**src/rtl/rs_issue_scheduler.sv**
```systemverilog
// rs_issue_scheduler: station allocator plus round-robin issue of ready stations to the FUs
// Ports:
//   clk, reset          - clock, synchronous active-high reset
//   mispredicted        - flush; suppresses allocation and new grants, clears pend
//   rs_busy, rs_ready   - per-station busy and operands-valid bits
//   alloc_req           - dispatch wants a station this cycle
//   fu_ready            - per-FU ready to accept an issue at the next edge
//   rs_dest             - free station index for dispatch, 3'b111 when none/no request
//   alloc_stall         - request pending with no free station
//   issue_valid/sel     - registered issue per FU, sel[2k+1:2k] is FU k's station
//   consumed_bus        - registered pulse clearing the issued stations
module rs_issue_scheduler #(
    parameter int NUM_FU = 2
) (
    input  logic                  clk,
    input  logic                  reset,
    input  logic                  mispredicted,
    input  logic [3:0]            rs_busy,
    input  logic [3:0]            rs_ready,
    input  logic                  alloc_req,
    input  logic [NUM_FU-1:0]     fu_ready,
    output logic [2:0]            rs_dest,
    output logic                  alloc_stall,
    output logic [NUM_FU-1:0]     issue_valid,
    output logic [2*NUM_FU-1:0]   issue_sel,
    output logic [3:0]            consumed_bus
);
    logic [1:0]          rr_ptr;
    logic [3:0]          pend;
    logic [3:0]          free;
    logic [3:0]          elig;
    logic [3:0]          grant_mask;
    logic [2:0]          lowest_free;
    logic [1:0]          idx;
    logic [1:0]          first_idx;
    logic [1:0]          second_idx;
    logic                first_found;
    logic                second_found;
    logic [1:0]          last_idx;
    logic [NUM_FU-1:0]   g_valid;
    logic [2*NUM_FU-1:0] g_sel;

    // a station being consumed is not free: its reset beats a same-cycle write
    assign free        = ~rs_busy & ~consumed_bus;
    assign elig        = rs_busy & rs_ready & ~pend;
    assign lowest_free = free[0] ? 3'd0 : free[1] ? 3'd1 : free[2] ? 3'd2 : free[3] ? 3'd3 : 3'b111;
    assign rs_dest     = (alloc_req && !mispredicted) ? lowest_free : 3'b111;
    assign alloc_stall = alloc_req & ~|free & ~mispredicted;

    // first and second eligible stations, searching upward from rr_ptr with wrap
    always_comb begin
        first_found  = 1'b0;
        second_found = 1'b0;
        first_idx    = 2'd0;
        second_idx   = 2'd0;
        idx          = 2'd0;
        for (int j = 0; j < 4; j++) begin
            idx = rr_ptr + 2'(j);
            if (elig[idx] && !first_found) begin
                first_found = 1'b1;
                first_idx   = idx;
            end else if (elig[idx] && !second_found) begin
                second_found = 1'b1;
                second_idx   = idx;
            end
        end
    end

    assign g_valid[0]  = fu_ready[0] & first_found & ~mispredicted;
    assign g_sel[1:0]  = first_idx;

    generate
        if (NUM_FU == 2) begin : g_two
            // FU1 takes the next station after FU0's, or the first one when FU0 is busy
            assign g_valid[1] = fu_ready[1] & ~mispredicted & (fu_ready[0] ? second_found : first_found);
            assign g_sel[3:2] = fu_ready[0] ? second_idx : first_idx;
            assign last_idx   = g_valid[1] ? g_sel[3:2] : g_sel[1:0];
        end else begin : g_one
            assign last_idx = g_sel[1:0];
        end
    endgenerate

    always_comb begin
        grant_mask = 4'b0000;
        for (int k = 0; k < NUM_FU; k++)
            grant_mask = grant_mask | (g_valid[k] ? (4'b0001 << g_sel[2*k +: 2]) : 4'b0000);
    end

    // pend covers the gap until the station's busy bit is seen low
    always_ff @(posedge clk) begin
        if (reset) begin
            rr_ptr       <= 2'd0;
            pend         <= 4'b0000;
            issue_valid  <= '0;
            issue_sel    <= '0;
            consumed_bus <= 4'b0000;
        end else begin
            pend         <= mispredicted ? 4'b0000 : (pend & rs_busy) | grant_mask;
            issue_valid  <= g_valid;
            issue_sel    <= g_sel;
            consumed_bus <= grant_mask;
            if (|g_valid)
                rr_ptr <= last_idx + 2'd1;
        end
    end
endmodule

```
**config.mk**
```make
export PLATFORM = ihp-sg13g2
export DESIGN_NAME = rs_issue_scheduler
export DESIGN_NICKNAME = d
export VERILOG_FILES = /design/src/rtl/rs_issue_scheduler.sv
export SDC_FILE = /design/constraint.sdc
export NUM_CORES = 1
export LEC_CHECK = 0
export ABC_AREA = 1
export BUFFER_PORTS_ARGS = -buffer_cell sg13g2_buf_2
export CAP_MARGIN = 5
export CORE_MARGIN = 20
export CORE_UTILIZATION = 55
export DETAILED_ROUTE_END_ITERATION = 10
export GPL_ROUTABILITY_DRIVEN = 0
export PLACE_DENSITY = 0.82
export SKIP_LAST_GASP = 1
export SLEW_MARGIN = 20
export SYNTH_ARGS = -nofsm -noshare
export SYNTH_HDL_FRONTEND = slang
export SYNTH_SLANG_ARGS = --single-unit
```
**constraint.sdc**
```tcl
create_clock -name clk -period 4 [get_ports clk]
set_input_delay 0 -clock clk [delete_from_list [all_inputs] [get_ports clk]]
set_output_delay 0 -clock clk [all_outputs]
set_load 0.01 [all_outputs]
```
==> summary.txt <==
GRT
  – GRT Util Overall: 0.0619
  – First-pass GRT wire length: 7.37 mm
  – Vias in the first global route: 1254
  – Initial antenna violation count: 0
  – Total grt overflow: 0
  – Largest net degree at the start of global routing: 7

CTS
  – Longest Clk Path Bufs: 2
  – Clock transition at the registers of the reported paths: 0.05 ns
  – Clock tree sinks: 16
  – CTS Buf Count: 5
  – CTS Hold Bufs: 1
  – Root Driver: buf_2
  – Resized cells post-CTS: 0
  – Postcts setup bufs: 0
  – CTS tree: built
  – Clk Latency, worst-skew pair: 0.19 ns
  – CTS H-tree lvls: 2

Final layout
  – Nets: 248
  – N_diodes: 0
  – Area growth syn-to-layout: 17.7%
  – Share of cells above drive strength 1: 0.272

Worst hold path
  – Hold Path Class: in2reg

STA
  – Final setup violation count: 0
  – Setup WS post-layout: 2.19 ns
  – Final Hold Fails: 0
  – RSZ-0062 raised after global routing: false
  – Slew HR: 0.897
  – Slew @ Worst Pin: 0.258 ns
  – Max-fanout violation count: 0
  – Clock skew: 0.0127 ns
  – Post-route clock period utilization: 0.453
  – Fmax: 552 MHz
  – Fin crit period: 1.81 ns
  – Setup TNS: 0 ns
  – Slew Limit Fails: 0

Die
  – Die width: 104 um
  – Starting Density: 0.580
  – Tap cells: 0
  – Row cnt: 16
  – Boundary Pins: 28
  – DIE HEIGHT: 104 um
  – Core area: 3830 sq um
  – Total die area: 10700 sq um

Place
  – IO Port Bufs: 27
  – Setup WS pre-CTS: 2.24 ns
  – DP Wirelength: 3.82 mm

Routing
  – Vias: 1264
  – WL Metal4: 167 um
  – Metal3 WL: 1.96 mm
  – Drt wl/cell: 19.5 um
  – WL final: 4.53 mm
  – Vias per cell: 5.45
  – Drc violations: 0
  – 1st-pass router iterations: 4
  – Post-route ant nets: 0
  – Wl on Metal2: 2.41 mm
  – DRT iter0 DRCs: 79

Worst setup path
  – CP Capture Type: register
  – Critical path class: reg2reg
  – Worst path required time: 4.06 ns
  – Worst-path fanout max: 6
  – Crit path launch type: register
  – Critical Path AT: 1.87 ns

Job
  – # Max-Cap Violations: 0

Logic synthesis
  – Avg Cell Area, Syn: 12.1 sq um
  – YS warnings: 1
  – Post-Syn Instances: 183
  – Synth cell types: 23
  – Top cell type's share of synthesized area: 0.353
  – Top cells by area, synth: dfrbpq_1 (35%), nand2_1 (16%), nand3_1 (6.9%), nand2_2 (6.9%), nor2_1 (6.9%)
  – #FFs+latches synth: 16
  – Area leader, netlist: dfrbpq_1
  – Seq/Total Area, Yosys: 0.353
  – Post-Syn Area: 2220 sq um

Power and ir drop
  – Leak Pwr: 88.2 nW
  – VDD IR max: 4.05 mV
  – PwrDens: 324 nW/um^2

Status
  – Status: finished, final reports clean
cell type report:
type                            count  area [sq um]
Clock buffer                        5          45.4
Fill cell                         208          1220
Inverter                           20           120
Multi-Input combinational cell    144          1260
Sequential cell                    16           784
Tie cell                           16           116
Timing Repair Buffer               31           292
registers in the layout, summed over array words and instances, names as in the netlist:
name          cells
pend              4
issue_valid       2
issue_sel         4
consumed_bus      4
rr_ptr            2
cells in the final DEF, fill, tap and decap left out, types with 2 or more instances in the layout:
master	instances
and2_1	2
a21oi_1	9
tiehi	16
nand2b_1	4
dlygate4sd3_1	2
dfrbpq_1	16
o21ai_1	8
buf_1	2
nand2_1	48
inv_1	16
nand2_2	14
nor2_2	9
nor2b_2	3
nor3_1	2
nand3_1	17
nand3b_1	3
nor2_1	21
buf_2	32
inv_2	3
report_power, final:
part           internal [mW]  switching [mW]
clock network         0.0248          0.0358
logic                  0.177           0.322
registers              0.273          0.0137
total                  0.475           0.372
cell families after synthesis:
logic type	after synthesis	share of synthesized area
and+or+nand+nor	124	0.479
other	1	0.00327
xor gates and xnor gates	1	0.00654
AOI/OAI and AO/OA	19	0.0809
DFF	16	0.353
buffers and inverters	22	0.0776
cells in the mapped netlist, drive strengths merged:
master,number
dfrbpq,16
a21oi,10
inv,20
tiehi,1
a22oi,1
nand3,17
nand3b,3
nand2b,4
nand2,62
nor2,30
or2,1
xor2,1
nor3,2
o21ai,8
buf,2
and2,2
nor2b,3
worst max-delay path: stages (launching register included):
cell and delay, ns:
dfrbpq_1 0.23, buf_1 0.18, xor2_1 0.23, inv_2 0.08, nor2_2 0.10, nor2_1 0.07, nand2_2 0.05, nor3_1 0.06
nor2_2 0.10, nand2_1 0.10, a21oi_2 0.13, nand2_2 0.09, o21ai_1 0.15, a21oi_1 0.06, nor2_1 0.06
worst paths after layout:
| kind | from | endpoint | slack [ns] | cells past startpoint |
|---|---|---|---|---|
| max | rr_ptr[0]$_SDFFE_PP0P_ | pend[2]$_SDFF_PP0_ | 2.19 | 14 |
| max reg2reg | rr_ptr[0]$_SDFFE_PP0P_ | pend[2]$_SDFF_PP0_ | 2.19 | 14 |
| min | rs_busy[1] | pend[1]$_SDFF_PP0_ | 0.01 | 3 |
| min reg2reg | pend[3]$_SDFF_PP0_ | pend[3]$_SDFF_PP0_ | 0.30 | 2 |
through the flow:
stage / hold slack [ns] / cells / total power [mW] / area (sq um) / util
finish: 0.0147 / 232 / 0.846 / 2610 / 0.682
global route: 0.00763 / 232 / 0.916 / 2610 / 0.682
CTS: 0.00399 / 231 / 0.843 / 2600 / 0.678
detailed placement: 0.163 / 225 / 0.781 / 2540 / 0.662
global placement: 0.153 / 225 / 0.761 / 2540 / 0.662
floorplan: 0.0393 / 198 / 0.686 / 2330 / -
per-layer routing:
layer	global-route usage	vias up	share of wire
Metal5	0	-	0
Metal4	0	0	0.037
Metal3	0.0922	40	0.43
Metal2	0.165	557	0.53
Metal1	-	667	-
No activity file was read; power rests on OpenSTA's default activity.
